File: config.mk
export PLATFORM = ihp-sg13g2
export DESIGN_NAME = sprite_print_engine
export DESIGN_NICKNAME = d
export VERILOG_FILES = /design/src/rtl/sprite_print_engine.sv
export SDC_FILE = /design/constraint.sdc
export NUM_CORES = 1
export LEC_CHECK = 0
export ABC_AREA = 1
export BUFFER_PORTS_ARGS = -buffer_cell sg13g2_buf_2
export CAP_MARGIN = 15
export CORE_MARGIN = 22
export CORE_UTILIZATION = 43
export CTS_CLUSTER_SIZE = 5
export DETAILED_ROUTE_END_ITERATION = 7
export HOLD_SLACK_MARGIN = 0.12
export PLACE_DENSITY = 0.76
export SLEW_MARGIN = 40
export SYNTH_ARGS = -nofsm -noshare
export SYNTH_HDL_FRONTEND = slang
export SYNTH_SLANG_ARGS = --single-unit
File: constraint.sdc
create_clock -name clk -period 2.2 [get_ports clk]
set_clock_uncertainty 0.05 [all_clocks]
set_input_delay 0 -clock clk [delete_from_list [all_inputs] [get_ports clk]]
set_output_delay 0 -clock clk [all_outputs]
set_load 0.01 [all_outputs]
File: src/rtl/sprite_print_engine.sv
// rtl/sprite_print_engine.sv - per-pixel sprite/background lookup and memory address issue engine
module sprite_print_engine #(
  parameter int          SIZE_X    = 10,
  parameter int          SIZE_Y    = 9,
  parameter int          SIZE_ADDR = 17,
  parameter int          SPRITE_W  = 20,
  parameter int          SCREEN_W  = 480,
  parameter int          SCREEN_H  = 320,
  parameter int          BG_ADDR   = 115200,
  parameter logic [31:0] BG_CODE   = 32'h00000001,
  parameter int          TIMEOUT   = 15
) (
  input  logic                     clk,
  input  logic                     reset,
  input  logic                     active_area,
  input  logic [SIZE_X-1:0]        pixel_x,
  input  logic [SIZE_Y-1:0]        pixel_y,
  input  logic                     data_valid,
  input  logic [31:0]              data_reg,
  output logic                     check_valid,
  output logic [SIZE_X+SIZE_Y-1:0] check_value,
  output logic                     mem_req,
  output logic [SIZE_ADDR-1:0]     memory_address,
  output logic                     sprite_on,
  output logic [31:0]              sprite_datas,
  output logic                     printing_screen,
  output logic                     err_timeout
);

  localparam logic [SIZE_X-1:0]    SCR_W_X  = SIZE_X'(SCREEN_W);
  localparam logic [SIZE_Y-1:0]    SCR_H_Y  = SIZE_Y'(SCREEN_H);
  localparam logic [SIZE_ADDR-1:0] BG_A     = SIZE_ADDR'(BG_ADDR);
  localparam logic [15:0]          SCR_W_16 = 16'(SCREEN_W);
  localparam logic [15:0]          SPR_W_16 = 16'(SPRITE_W);
  localparam logic [7:0]           TO_LAST  = 8'(TIMEOUT - 1);

  typedef enum logic [2:0] {
    IDLE   = 3'd0,
    QUERY  = 3'd1,
    WAIT   = 3'd2,
    BG     = 3'd3,
    SPRITE = 3'd4
  } state_t;

  state_t                state;
  logic                  ready;       // blocks a query on the first edge after reset release
  logic [7:0]            wait_cnt;
  logic [7:0]            offset;      // offset of the address currently on memory_address
  logic [SIZE_X-1:0]     cap_x;       // x captured at query, drives line clipping
  logic [15:0]           remaining;
  logic [15:0]           sprite_len;
  logic                  last_issue;
  logic [SIZE_ADDR-1:0]  next_addr;

  // Clipped line length: pixels left to the right screen edge, capped at the sprite width
  always_comb begin
    remaining  = '0;
    sprite_len = '0;
    if (16'(cap_x) < SCR_W_16) begin
      remaining  = SCR_W_16 - 16'(cap_x);
      sprite_len = (remaining < SPR_W_16) ? remaining : SPR_W_16;
    end
    last_issue = (16'(offset) + 16'd1) >= sprite_len;
    next_addr  = sprite_datas[SIZE_ADDR-1:0] + SIZE_ADDR'(offset + 8'd1);
  end

  // Registered on-screen flag for the current pixel
  always_ff @(posedge clk or negedge reset) begin
    if (!reset) begin
      printing_screen <= 1'b0;
    end else begin
      printing_screen <= active_area && (pixel_x < SCR_W_X) && (pixel_y < SCR_H_Y);
    end
  end

  // Query / wait / issue state machine with registered outputs
  always_ff @(posedge clk or negedge reset) begin
    if (!reset) begin
      state          <= IDLE;
      ready          <= 1'b0;
      wait_cnt       <= '0;
      offset         <= '0;
      cap_x          <= '0;
      check_valid    <= 1'b0;
      check_value    <= '0;
      mem_req        <= 1'b0;
      memory_address <= '0;
      sprite_on      <= 1'b0;
      sprite_datas   <= '0;
      err_timeout    <= 1'b0;
    end else begin
      ready <= 1'b1;
      case (state)
        IDLE: begin
          check_valid    <= 1'b0;
          mem_req        <= 1'b0;
          memory_address <= '0;
          sprite_on      <= 1'b0;
          if (ready && active_area) begin
            state       <= QUERY;
            check_valid <= 1'b1;
            check_value <= {pixel_x, pixel_y};
            cap_x       <= pixel_x;
          end
        end
        QUERY: begin
          check_valid <= 1'b0;
          check_value <= '0;
          wait_cnt    <= '0;
          state       <= active_area ? WAIT : IDLE;
        end
        WAIT: begin
          if (!active_area) begin
            state <= IDLE;
          end else if (data_valid) begin
            if ((data_reg == BG_CODE) || !data_reg[31]) begin
              state          <= BG;
              mem_req        <= 1'b1;
              memory_address <= BG_A;
            end else begin
              sprite_datas <= data_reg;
              offset       <= '0;
              if (sprite_len != '0) begin
                state          <= SPRITE;
                mem_req        <= 1'b1;
                sprite_on      <= 1'b1;
                memory_address <= data_reg[SIZE_ADDR-1:0];
              end else begin
                // x already past the right edge: nothing to draw on this line
                state <= IDLE;
              end
            end
          end else if (wait_cnt == TO_LAST) begin
            state          <= BG;
            mem_req        <= 1'b1;
            memory_address <= BG_A;
            err_timeout    <= 1'b1;
          end else begin
            wait_cnt <= wait_cnt + 8'd1;
          end
        end
        BG: begin
          state          <= IDLE;
          mem_req        <= 1'b0;
          memory_address <= '0;
        end
        SPRITE: begin
          if (!active_area || last_issue) begin
            state          <= IDLE;
            mem_req        <= 1'b0;
            sprite_on      <= 1'b0;
            memory_address <= '0;
          end else begin
            offset         <= offset + 8'd1;
            memory_address <= next_addr;
          end
        end
        default: begin
          state          <= IDLE;
          check_valid    <= 1'b0;
          mem_req        <= 1'b0;
          memory_address <= '0;
          sprite_on      <= 1'b0;
        end
      endcase
    end
  end

endmodule

---- Word-level counts from Yosys, hierarchy flattened ----
Cells that the tools add are included.
operators by class
  $add $sub $neg .......................... 6
  order comparisons ....................... 5
  equality and inequality tests ........... 18
  muxes and demuxes ....................... 42
  bitwise logic cells ..................... 4
  reductions and logical operators ........ 24
operators with widths
  cell                                                                           count
  17-bit 2-to-1 mux                                                              6
  8-bit 2-to-1 mux                                                               7
  17-bit case mux with 3 select lines                                            1
  19-bit case mux with 2 select lines                                            1
  32-bit by 1-bit equality test with 1-bit output, second input constant         1
  16-bit 2-to-1 mux                                                              2
  8-bit case mux with 2 select lines                                             2
  3-bit 2-to-1 mux                                                               7
  10-bit by 9-bit less-than comparator with 1-bit output, second input constant  2
  19-bit 2-to-1 mux                                                              1
  8-bit by 1-bit adder with 9-bit output, second input constant                  2
  2-bit != test, second input constant                                           9
  17-bit by 9-bit adder with 17-bit output                                       1
  8-bit by 1-bit adder with 8-bit output, second input constant                  2
  9-bit by 16-bit greater-or-equal comparator with 1-bit output                  1
  16-bit by 5-bit less-than comparator with 1-bit output, second input constant  1
  4-bit AND reduction                                                            4
  16-bit nonzero test                                                            1
  3-bit case mux with 4 select lines                                             1
  9-bit by 10-bit subtractor with 11-bit output, first input constant            1
  1-bit 2-to-1 mux                                                               10
  5-bit AND reduction                                                            2
  9-bit less-than comparator, second input constant                              1
  8-bit by 4-bit equality test with 1-bit output, second input constant          1
  19 further kinds                                                               32
storage, ports and cells
  register bits ........................... 103
  logic and storage cells ................. 112

---- Depth between registers and ports, before layout ----
Gate-level depths: netlist (run 1).
  word-level depth ........................ 10
  gate-level depth with buffers ........... 22
  depth with buffers taken out ............ 22

---- Least setup slack after synthesis (run 1) ----
No wires, ideal clock.
  path kind ............................... reg2reg
  start ................................... register cap_x[1]
  end ..................................... register offset[1]
  setup time .............................. 0.121 ns
  arrival ................................. 1.483 ns
  slack ................................... 0.547 ns
  stages on the path, launching flop included .. 18
  path buffers ............................ 1
  clock period less this slack ............ 1.653 ns
  cells stage by stage .................... dfrbpq_1 > nor2_1 > inv_2 > nor2_2 > inv_2 > nor2_1 > inv_2 > o21ai_1 > and2_2 > nand3b_1 > or2_2 > nand3_1 > nand2_1 > buf_8 > nand2_2 > nand2_1 > xnor2_1 > nor2_1
between the ends
  cells in the longest elaborated chain, start to end .. 8
ends and longest elaborated chain
  item                                                               line  source
  start, declared                                                    49    logic [SIZE_X-1:0] cap_x;
  start signal, assigned                                             103   cap_x <= pixel_x;
  9-bit by 10-bit subtractor with 11-bit output                      60    remaining = SCR_W_16 - 16'(cap_x);
  16-bit by 5-bit less-than comparator with 1-bit output             61    sprite_len = (remaining < SPR_W_16) ? remaining : SPR_W_16;
  16-bit 2-to-1 mux                                                  61
  16-bit 2-to-1 mux (*)                                              59    if (16'(cap_x) < SCR_W_16) begin
  9-bit by 16-bit greater-or-equal comparator with 1-bit output (*)  63    last_issue = (16'(offset) + 16'd1) >= sprite_len;
  1-bit logical OR (*)                                               148   if (!active_area || last_issue) begin
  2-bit != test (no source line) (*)                                 --
  5-bit AND reduction (no source line) (*)                           --
  end signal, assigned                                               154   offset <= offset + 8'd1;
  end, declared                                                      48    logic [7:0] offset;
Every way passes the cells marked *; elsewhere a longest branch is shown, timed or not.
A chain may end at the register's enable or synchronous reset.

---- Final worst setup path (run 1) ----
  start ................................... register cap_x[1]
  end ..................................... register memory_address[3]
between the ends
  cells in the longest elaborated chain, start to end .. 8
ends and longest elaborated chain
  item                                                           line  source
  9-bit by 10-bit subtractor with 11-bit output                  60
  16-bit by 5-bit less-than comparator with 1-bit output         61
  16-bit 2-to-1 mux                                              61
  16-bit 2-to-1 mux (*)                                          59
  9-bit by 16-bit greater-or-equal comparator with 1-bit output  63
  1-bit logical OR                                               148
  17-bit 2-to-1 mux                                              148
  17-bit case mux with 3 select lines                            93    case (state)
  end signal, assigned                                           127   memory_address <= data_reg[SIZE_ADDR-1:0];
  end signal, assigned                                           155   memory_address <= next_addr;
  end, declared                                                  23    output logic [SIZE_ADDR-1:0] memory_address,
Marks and branches as above.

==> results of run 1 <==
how the worst max path moves through the flow:
stage | from | endpoint
after floorplan | cap_x[1]$_DFFE_PN0P_ | offset[1]$_DFFE_PN0P_
after global placement | cap_x[1]$_DFFE_PN0P_ | offset[1]$_DFFE_PN0P_
after detailed placement | cap_x[0]$_DFFE_PN0P_ | memory_address[3]$_DFFE_PN0P_
after CTS | cap_x[0]$_DFFE_PN0P_ | memory_address[3]$_DFFE_PN0P_
after global routing | cap_x[0]$_DFFE_PN0P_ | offset[1]$_DFFE_PN0P_
final | cap_x[1]$_DFFE_PN0P_ | memory_address[3]$_DFFE_PN0P_
kinds of logic (layout without fill, tap and decap cells):
group | after synthesis | after routing | synth area share, %
flip-flops | 103 | 103 | 56.44
AND/OR/NAND/NOR | 196 | 196 | 18.06
buffers and inverters | 107 | 340 | 8.178
multiplexers | 20 | 20 | 4.079
AO/OA/AOI/OAI | 107 | 107 | 11.54
XOR/XNOR | 10 | 10 | 1.623
other | 1 | 1 | 0.08117
routing by layer:
| layer | track usage (%) | vias up | wire length [um] |
|---|---|---|---|
| Metal5 | 0 | - | 0 |
| Metal4 | 0.05021 | 0 | 403 |
| Metal3 | 12.50 | 71 | 9238 |
| Metal2 | 18.74 | 2015 | 10330 |
| Metal1 | - | 2293 | - |
worst max-delay path: stages (launching register included):
cell and delay, ns:
dfrbpq_1 0.18, nor2_1 0.12, inv_2 0.05, nor2_2 0.08, inv_2 0.03, nor2_1 0.10, inv_2 0.05, o21ai_1 0.08
and2_2 0.14, nand3b_1 0.12, nand2_1 0.06, nand3_1 0.09, nand3_1 0.05, nand2_1 0.05, buf_4 0.13, inv_16 0.04
buf_1 0.15, nand3_1 0.12, a22oi_1 0.11
timing repair:
item / CTS / global route
resized for setup: 0 / 1
setup endpoints to repair: 0 / 1
hold buffers: 56 / 0
endpoints found under the hold margin: 103 / 0
flip-flops by register name, indices dropped and copies added (netlist names):
name             flops
cap_x               10
check_valid          1
check_value         19
err_timeout          1
mem_req              1
memory_address      17
offset               8
printing_screen      1
ready                1
sprite_datas        32
sprite_on            1
state                3
wait_cnt             8
area by class of cell:
| type | instances | area, um2 | area share, % |
|---|---|---|---|
| Timing Repair Buffer | 222 | 2362 | 19.81 |
| Sequential cell | 103 | 5046 | 42.30 |
| Multi-Input combinational cell | 333 | 3157 | 26.47 |
| Clock buffer | 17 | 749.3 | 6.282 |
| Inverter | 92 | 557.0 | 4.670 |
| Tie cell | 1 | 7.258 | 0.06085 |
| Clock inverter | 9 | 48.99 | 0.4107 |
cell usage in the layout, fill, tap and decap left out, drive strengths merged, types with 4 or more instances in the layout:
cell	count
a21o	5
a21oi	25
a22oi	15
buf	183
dfrbpq	103
dlygate4sd3	56
inv	101
mux2	20
nand2	98
nand2b	6
nand3	21
nor2	40
nor2b	5
nor3	11
nor4	4
o21ai	62
xnor2	6
xor2	4
power by group through the flow:
stage                     sequential [mW]  combinational, mW  clock, mW
after floorplan                      3.91               1.14          0
final                                3.86               2.10       1.65
after detailed placement             3.87               2.02          0
after CTS                            3.86               2.10       1.68
after global placement               3.85               1.96          0
after global routing                 3.92               2.32       1.74
==> flow_metrics.py, run 1 <==
metrics = {
    "outcome": {
        "outcome": "finished with violations",
        "violations": "fanout limit",
    },
    "detailed_routing": {
        "drtIter0Drc": 168,
        "wl_per_cell_um": 25.71,
        "num_vias": 4379,
        "dr.pass1.iters": 4,
        "wirelength_um": 19980,
        "via_per_inst": 5.636,
        "ant_nets": 0,
        "post-route-drc-count": 0,
    },
    "final_layout": {
        "nNetsFinal": 825,
        "fin_area_um2": 11930,
        "fin_util_pct": 59.23,
        "stdcell_count": 777,
        "syn2layout_area_growth_pct": 33.40,
        "n_fill_cell": 1012,
        "layout-drive-gt1-share_pct": 23.42,
        "n_antenna_cell": 0,
    },
    "setup_path": {
        "r2r_slack_ns": 0.27,
        "reg2reg_depth": 18,
        "critPathMaxFanout": 8,
        "arrival_ns": 2.04,
        "cp-end-kind": "flip-flop",
        "rr_startpoint": "cap_x[1]$_DFFE_PN0P_",
        "r2r-end": "memory_address[3]$_DFFE_PN0P_",
        "critPathLaunchType": "flip-flop",
        "required_ns": 2.31,
        "worst-setup-path-type": "reg2reg",
    },
    "global_routing": {
        "grt_pass1_wl_um": 31090,
        "antenna_found_initial": 0,
        "first_global_vias": 4638,
        "track_usage_pct": 7.648,
        "grt_max_degree": 17,
        "grt-ovfl-total": 0,
    },
    "cts": {
        "cts_buffers": 17,
        "cts.sinks": 103,
        "clkLatencyLatePin_ns": 0.30,
        "cts_max_level": 4,
        "cts_tree": "done",
        "root_buffer": "buf_8",
        "postCtsSetupBuffers": 0,
        "cts_buffer_depth": 2,
        "clk_pin_slew_ns": 0.03,
    },
    "min_path": {
        "holdPathStages": 4,
        "hold_path_startpoint": "data_reg[6]",
        "hp-class": "in2reg",
        "hold_end": "sprite_datas[6]$_DFFE_PN0P_",
    },
    "synth": {
        "yosysTopAreaCell": "dfrbpq_1",
        "syn-num-nets": 599,
        "yosysMostFrequentCell": "dfrbpq_1",
        "syn_inst": 544,
        "synth_warnings": 1,
        "synthDominantCellAreaShare_pct": 56.44,
        "yosysUniqueCellTypes": 36,
        "synthTopCellsByArea": "dfrbpq_1, nand2_1, o21ai_1",
        "synth_top_flop_cell": "dfrbpq_1",
        "syn_area_um2": 8941,
        "syn_avg_cell_area_um2": 16.44,
        "ys_seq_area_share_pct": 56.44,
        "synthTopCellsByCount": "dfrbpq_1, nand2_1, inv_1",
        "synth-seq-cells": 103,
    },
    "timing": {
        "max_freq_ghz": 0.5187,
        "hold_viol_final": 0,
        "worst_pin_slew_ns": 0.3595,
        "report.final.slew_viol_count": 0,
        "rsz0062_at_grt": "false",
        "setup_slack_ns": 0.2721,
        "holdWs_ns": 0.2028,
        "tns_ns": 0,
        "drv_fanout": 1,
        "final-setup-viol-count": 0,
        "layout_min_cycle_time_ns": 1.928,
        "relSlewSlack_pct": 85.66,
        "period_share_pct": 87.63,
    },
    "pwr": {
        "p_clk_share_pct": 21.7,
        "peakVddDrop_mv": 21.72,
        "intPower_mw": 5.575,
        "swShare_pct": 26.77,
        "power-per-cell-area_nw_per_um2": 638.3,
        "p_sw_mw": 2.038,
        "p_leak_nw": 611.4,
        "pwr-share-comb_pct": 27.6,
        "power_mw": 7.614,
        "seqPwrFrac_pct": 50.6,
    },
    "die": {
        "die_h_um": 188.2,
        "coreArea_um2": 20140,
        "rows": 37,
        "nWellTaps": 0,
        "die_x_um": 188.2,
        "dieArea_um2": 35420,
        "start_util_pct": 44.40,
        "ioPinCount": 128,
    },
    "place": {
        "dpl.cell_count": 695,
        "gp_congestion": 0.5787,
        "dp_hpwl_um": 15060,
        "port-buffer-count": 127,
        "dpl_cell_area_um2": 10210,
        "place_ws_ns": 0.2353,
    },
    "flow_run": {
        "drv_cap": 0,
    },
}
No activity file was read; power rests on OpenSTA's default activity.
==> inputs of run 2 (changes only) <==
--- a/config.mk
+++ b/config.mk
@@ -8,12 +8,14 @@
 export ABC_AREA = 1
 export BUFFER_PORTS_ARGS = -buffer_cell sg13g2_buf_2
 export CAP_MARGIN = 15
+export CELL_PAD_IN_SITES_DETAIL_PLACEMENT = 0
+export CELL_PAD_IN_SITES_GLOBAL_PLACEMENT = 1
 export CORE_MARGIN = 22
-export CORE_UTILIZATION = 43
+export CORE_UTILIZATION = 42
 export CTS_CLUSTER_SIZE = 5
 export DETAILED_ROUTE_END_ITERATION = 7
 export HOLD_SLACK_MARGIN = 0.12
-export PLACE_DENSITY = 0.76
+export PLACE_DENSITY = 0.9
 export SLEW_MARGIN = 40
 export SYNTH_ARGS = -nofsm -noshare
 export SYNTH_HDL_FRONTEND = slang
==> run 2 against run 1 <==
Against the previous run: the flow still finishes with violations (fanout limit); largest cell class unchanged; die area rose by 1.8%; highest routed layer unchanged; critical path depth fell by 1; register-to-register slack got worse by 0.08 ns; largest power group unchanged; clock-buffer cell count did not move; non-clock buffer count rose by 7; core utilization fell by 1.8 points; cell count rose by 0.90%; first-iteration DRC count rose by 13%; sequential power barely moved; global-route usage fell by 0.24 points; sequential cell count did not move.
==> flow_metrics.py, run 2 (synthesis gave the netlist of run 1 again) <==
metrics = {
    "setup_path": {
        "arrival_ns": 2.13,
        "critPathMaxFanout": 8,
        "required_ns": 2.33,
        "rr_startpoint": "cap_x[1]$_DFFE_PN0P_",
        "critPathLaunchType": "flip-flop",
        "r2r_slack_ns": 0.19,
        "r2r-end": "state[0]$_DFFE_PN0P_",
        "worst-setup-path-type": "reg2reg",
        "reg2reg_depth": 17,
        "cp-end-kind": "flip-flop",
    },
    "pwr": {
        "power-per-cell-area_nw_per_um2": 633.4,
        "peakVddDrop_mv": 10.77,
        "power_mw": 7.598,
        "p_leak_nw": 647.9,
    },
    "flow_run": {
        "drv_cap": 0,
    },
    "timing": {
        "final-setup-viol-count": 0,
        "report.final.slew_viol_count": 0,
        "hold_viol_final": 0,
        "max_freq_ghz": 0.4981,
        "period_share_pct": 91.26,
        "drv_fanout": 1,
        "setup_slack_ns": 0.1922,
        "tns_ns": 0,
        "relSlewSlack_pct": 90.34,
        "rsz0062_at_grt": "false",
        "worst_pin_slew_ns": 0.2423,
        "layout_min_cycle_time_ns": 2.008,
        "holdWs_ns": 0.2065,
    },
    "global_routing": {
        "first_global_vias": 4534,
        "grt_pass1_wl_um": 30590,
        "track_usage_pct": 7.406,
        "antenna_found_initial": 0,
        "grt_max_degree": 17,
        "grt-ovfl-total": 0,
    },
    "final_layout": {
        "layout_commonest_cell": "buf_2",
        "final_cell_mix": "buf_2, dfrbpq_1, nand2_1, inv_1, o21ai_1",
        "register_area_um2": 5046,
        "syn2layout_area_growth_pct": 34.17,
        "n_fill_cell": 1106,
        "nNetsFinal": 832,
        "largest_reg_flops": 32,
        "stdcell_count": 784,
        "fin_area_um2": 12000,
        "layout-drive-gt1-share_pct": 23.09,
        "fin_util_pct": 57.43,
        "reg.largest.list": "sprite_datas (32), check_value (19), memory_address (17)",
        "multiInputGateArea_um2": 3161,
        "largest_register": "sprite_datas",
        "n_antenna_cell": 0,
    },
    "detailed_routing": {
        "wirelength_um": 19590,
        "dr_wl_metal3_um": 8728,
        "num_vias": 4313,
        "wl_metal4_um": 386,
        "drtIter0Drc": 190,
        "post-route-drc-count": 0,
        "wl_per_cell_um": 24.99,
        "ant_nets": 0,
        "via_per_inst": 5.501,
        "wl_metal2_um": 10470,
        "dr.pass1.iters": 5,
    },
    "min_path": {
        "holdPathStages": 3,
        "hold_end": "sprite_datas[28]$_DFFE_PN0P_",
        "hp-class": "in2reg",
        "hold_path_startpoint": "data_reg[28]",
    },
    "outcome": {
        "outcome": "finished with violations",
        "violations": "fanout limit",
    },
    "place": {
        "place_ws_ns": 0.2443,
        "gp_congestion": 0.5679,
        "port-buffer-count": 127,
        "dp_hpwl_um": 15090,
        "dpl_cell_area_um2": 10240,
        "dpl.cell_count": 700,
    },
    "cts": {
        "root_buffer": "buf_8",
        "cts_buffer_depth": 2,
        "clk_pin_slew_ns": 0.03,
        "cts_buffers": 17,
        "cts_max_level": 4,
        "cts.sinks": 103,
        "cts_tree": "done",
        "clkLatencyLatePin_ns": 0.30,
    },
    "die": {
        "rows": 38,
        "die_h_um": 189.9,
        "die_x_um": 189.9,
        "ioPinCount": 128,
        "coreArea_um2": 20890,
        "nWellTaps": 0,
        "dieArea_um2": 36060,
        "start_util_pct": 42.80,
    },
}
[run 2: timing repair]
action / 4_1_cts / 5_1_grt
setup buffers: 0 / 0
setup endpoints to repair: 0 / 2
hold buffers: 58 / 0
resized for setup: 0 / 2
hold endpoints to repair: 102 / 0
[run 2: routing by layer]
layer | vias to the layer above | track usage, % | share of wire, %
Metal3 | 78 | 11.77 | 45
Metal5 | - | 0 | 0
Metal1 | 2312 | - | -
Metal2 | 1923 | 18.62 | 53
Metal4 | 0 | 0 | 2.0
[run 2: critical path: stages (launching register included)]
cell and delay (ns):
dfrbpq_1 0.19, nor2_2 0.09, inv_2 0.04, nor2_2 0.08
inv_2 0.03, nor2_1 0.10, inv_2 0.05, o21ai_1 0.08
and2_2 0.13, inv_1 0.04, o21ai_1 0.10, or2_2 0.11
nand3_1 0.07, nand2_1 0.05, buf_4 0.15, nand3_1 0.09
nor2_1 0.06, dlygate4sd3_1 0.37
[run 2: cell type report]
| cell class | count | share of cell area (%) |
|---|---|---|
| repair buffers | 229 | 20.24 |
| inverters | 92 | 4.643 |
| flip-flops and latches | 103 | 42.06 |
| clock inverters | 9 | 0.4083 |
| clock buffers | 17 | 6.246 |
| multi-input cells | 333 | 26.35 |
| tie cells | 1 | 0.06050 |
[run 2: where the power goes]
part           total, mW  internal, mW  switching (mW)
clock               1.64          1.10           0.541
combinational       2.10         0.954            1.14
sequential          3.86          3.54           0.320
[run 2: worst max path at each step]
stage / startpoint / endpoint / slack [ns] / cells after the start
floorplan: cap_x[1]$_DFFE_PN0P_ / offset[1]$_DFFE_PN0P_ / 0.55 / 17
global placement: cap_x[1]$_DFFE_PN0P_ / sprite_on$_DFFE_PN0P_ / 0.33 / 18
detailed placement: cap_x[0]$_DFFE_PN0P_ / offset[1]$_DFFE_PN0P_ / 0.24 / 18
CTS: cap_x[0]$_DFFE_PN0P_ / state[0]$_DFFE_PN0P_ / 0.08 / 17
global route: cap_x[0]$_DFFE_PN0P_ / state[0]$_DFFE_PN0P_ / 0.01 / 17
finish: cap_x[1]$_DFFE_PN0P_ / state[0]$_DFFE_PN0P_ / 0.19 / 17
==> inputs of run 3 (changes only) <==
--- a/config.mk
+++ b/config.mk
@@ -10,6 +10,7 @@
 export CAP_MARGIN = 15
 export CELL_PAD_IN_SITES_DETAIL_PLACEMENT = 0
 export CELL_PAD_IN_SITES_GLOBAL_PLACEMENT = 1
+export CORE_ASPECT_RATIO = 1.5
 export CORE_MARGIN = 22
 export CORE_UTILIZATION = 42
 export CTS_CLUSTER_SIZE = 5
==> run 3 against run 2 <==
Against the previous run: the run still ends with fanout limit unresolved; die area rose by 0.74%; first-iteration DRC count up 12%; non-clock buffer count stayed put; hold slack worse by 0.0024 ns; design area grew 0.26%; combinational power increased by 2%; via count rose by 2.4%; sequential power barely moved; register-to-register slack barely moved; critical path depth is the same; critical endpoint unchanged; largest cell class unchanged; highest routed layer is now Metal5.
==> flow_metrics.py, run 3 (synthesis gave the netlist of run 1 again) <==
metrics = {
    "detailed_routing": {
        "num_vias": 4415,
        "via_per_inst": 5.631,
        "wl_metal4_um": 603,
        "wl_metal2_um": 11290,
        "drtIter0Drc": 212,
        "ant_nets": 0,
        "wirelength_um": 20230,
        "post-route-drc-count": 0,
        "dr.pass1.iters": 5,
        "dr_wl_metal3_um": 8270,
        "wl_per_cell_um": 25.80,
    },
    "timing": {
        "relSlewSlack_pct": 83.64,
        "drv_fanout": 1,
        "worst_pin_slew_ns": 0.4102,
        "period_share_pct": 91.08,
        "final-setup-viol-count": 0,
        "hold_viol_final": 0,
        "max_freq_ghz": 0.4991,
        "report.final.slew_viol_count": 0,
        "setup_slack_ns": 0.1963,
        "rsz0062_at_grt": "false",
        "tns_ns": 0,
        "layout_min_cycle_time_ns": 2.004,
    },
    "final_layout": {
        "final_cell_mix": "buf_2, dfrbpq_1, nand2_1, inv_1, o21ai_1",
        "largest_register": "sprite_datas",
        "n_fill_cell": 1102,
        "stdcell_count": 784,
        "largest_reg_flops": 32,
        "multiInputGateArea_um2": 3164,
        "reg.largest.list": "sprite_datas (32), check_value (19), memory_address (17)",
        "layout_commonest_cell": "buf_2",
        "register_area_um2": 5046,
        "nNetsFinal": 832,
        "syn2layout_area_growth_pct": 34.52,
        "fin_area_um2": 12030,
        "n_antenna_cell": 0,
        "layout-drive-gt1-share_pct": 23.21,
    },
    "die": {
        "coreArea_um2": 21150,
        "ioPinCount": 128,
        "start_util_pct": 42.28,
        "dieArea_um2": 36330,
        "die_h_um": 222.7,
        "nWellTaps": 0,
        "die_x_um": 163.1,
        "rows": 47,
    },
    "cts": {
        "clk_pin_slew_ns": 0.03,
        "cts_max_level": 4,
        "clkLatencyLatePin_ns": 0.30,
        "root_buffer": "buf_8",
        "cts.sinks": 103,
        "cts_buffer_depth": 2,
        "cts_buffers": 17,
        "postCtsSetupBuffers": 0,
        "cts_tree": "done",
    },
    "global_routing": {
        "track_usage_pct": 7.748,
        "first_global_vias": 4448,
        "antenna_found_initial": 0,
        "use_metal2_pct": 21.01,
        "grt-ovfl-total": 0,
        "grt_pass1_wl_um": 30930,
        "grtUsagemetal4_pct": 0.07626,
        "grtUsagemetal3_pct": 11.13,
        "grt_busiest_layer": "Metal2",
        "grt_max_degree": 17,
    },
    "place": {
        "port-buffer-count": 127,
        "dpl_cell_area_um2": 10220,
        "dp_hpwl_um": 15280,
        "dpl.cell_count": 697,
        "place_ws_ns": 0.2497,
        "gp_congestion": 0.5566,
    },
    "pwr": {
        "swShare_pct": 26.67,
        "p_leak_nw": 666.6,
        "intPower_mw": 5.612,
        "p_clk_share_pct": 21.6,
        "power-per-cell-area_nw_per_um2": 636.4,
        "p_sw_mw": 2.041,
        "pwr-share-comb_pct": 28.0,
        "seqPwrFrac_pct": 50.4,
        "peakVddDrop_mv": 15.01,
    },
    "outcome": {
        "violations": "fanout limit",
        "outcome": "finished with violations",
    },
    "setup_path": {
        "cp_slowest_cell": "dlygate4sd3_1",
        "slowest_delay_ns": 0.40,
        "cp-end-kind": "flip-flop",
        "worst-setup-path-type": "reg2reg",
        "rr_startpoint": "cap_x[1]$_DFFE_PN0P_",
        "path_cells": "nor2_2 -> inv_2 -> nor2_2 -> inv_2 -> nor2_2 -> inv_2 -> o21ai_1 -> and2_2 -> inv_1 -> o21ai_1 -> or2_2 -> nand3_1 -> nand2_1 -> buf_4 -> nand3_1 -> dlygate4sd3_1 -> nor2_1",
        "required_ns": 2.33,
        "critPathMaxFanout": 8,
        "arrival_ns": 2.13,
        "cp-startpoint": "cap_x[1]$_DFFE_PN0P_",
        "critPathLaunchType": "flip-flop",
    },
    "flow_run": {
        "drv_cap": 0,
    },
    "min_path": {
        "hp-class": "in2reg",
        "hold_path_startpoint": "pixel_y[2]",
    },
}
[run 3: repair_timing]
item                                    CTS  global route
hold endpoints to repair                105             0
gates resized for setup                   0             3
endpoints found under the setup margin    0             1
hold buffers                             61             0
[run 3: final timing paths]
check	to	slack, ns	cells after the start
hold / removal	check_value[2]$_DFFE_PN0P_	0.20	4
max in group asynchronous	cap_x[7]$_DFFE_PN0P_	1.14	5
setup / recovery	state[0]$_DFFE_PN0P_	0.20	17
min in group asynchronous	sprite_datas[15]$_DFFE_PN0P_	0.24	2
hold reg to reg	memory_address[7]$_DFFE_PN0P_	0.24	2
setup reg to reg	state[0]$_DFFE_PN0P_	0.20	17
[run 3: area by class of cell]
type                    instances  area share (%)
clock buffers                  17           6.230
clock inverters                 9          0.4073
inverters                      92           4.631
multi-input cells             333           26.31
flip-flops and latches        103           41.95
tie cells                       1         0.06034
repair buffers                229           20.41
[run 3: worst max-delay path: cells and delay by family, from the launching register on]
family	cells	cell delay, ns
AO/OA/AOI/OAI	2	0.18
AND/OR/NAND/NOR	9	0.75
buffers and inverters	6	0.71
flip-flops	1	0.20
[run 3: metal layers]
metal   vias to the layer above  share of wire [%]
Metal5                        -               0.29
Metal3                      106                 41
Metal2                     1988                 56
Metal1                     2315                  -
Metal4                        6                3.0
[run 3: power groups by stage]
stage / clock network, mW / logic [mW] / registers (mW)
2_1_floorplan: 0 / 1.14 / 3.91
3_3_place_gp: 0 / 1.98 / 3.85
4_1_cts: 1.68 / 2.13 / 3.86
6_report: 1.65 / 2.14 / 3.86
3_5_place_dp: 0 / 2.02 / 3.87
5_1_grt: 1.76 / 2.37 / 3.92
[run 3: metrics by stage]
step | utilization (%) | power, mW | hold WS [ns]
2_1_floorplan | - | 5.045 | 0.01144
3_3_place_gp | 48.33 | 5.828 | 0.08430
3_5_place_dp | 48.33 | 5.887 | 0.09976
4_1_cts | 56.81 | 7.666 | 0.1783
5_1_grt | 56.87 | 8.054 | 0.1641
6_report | 56.87 | 7.654 | 0.2042
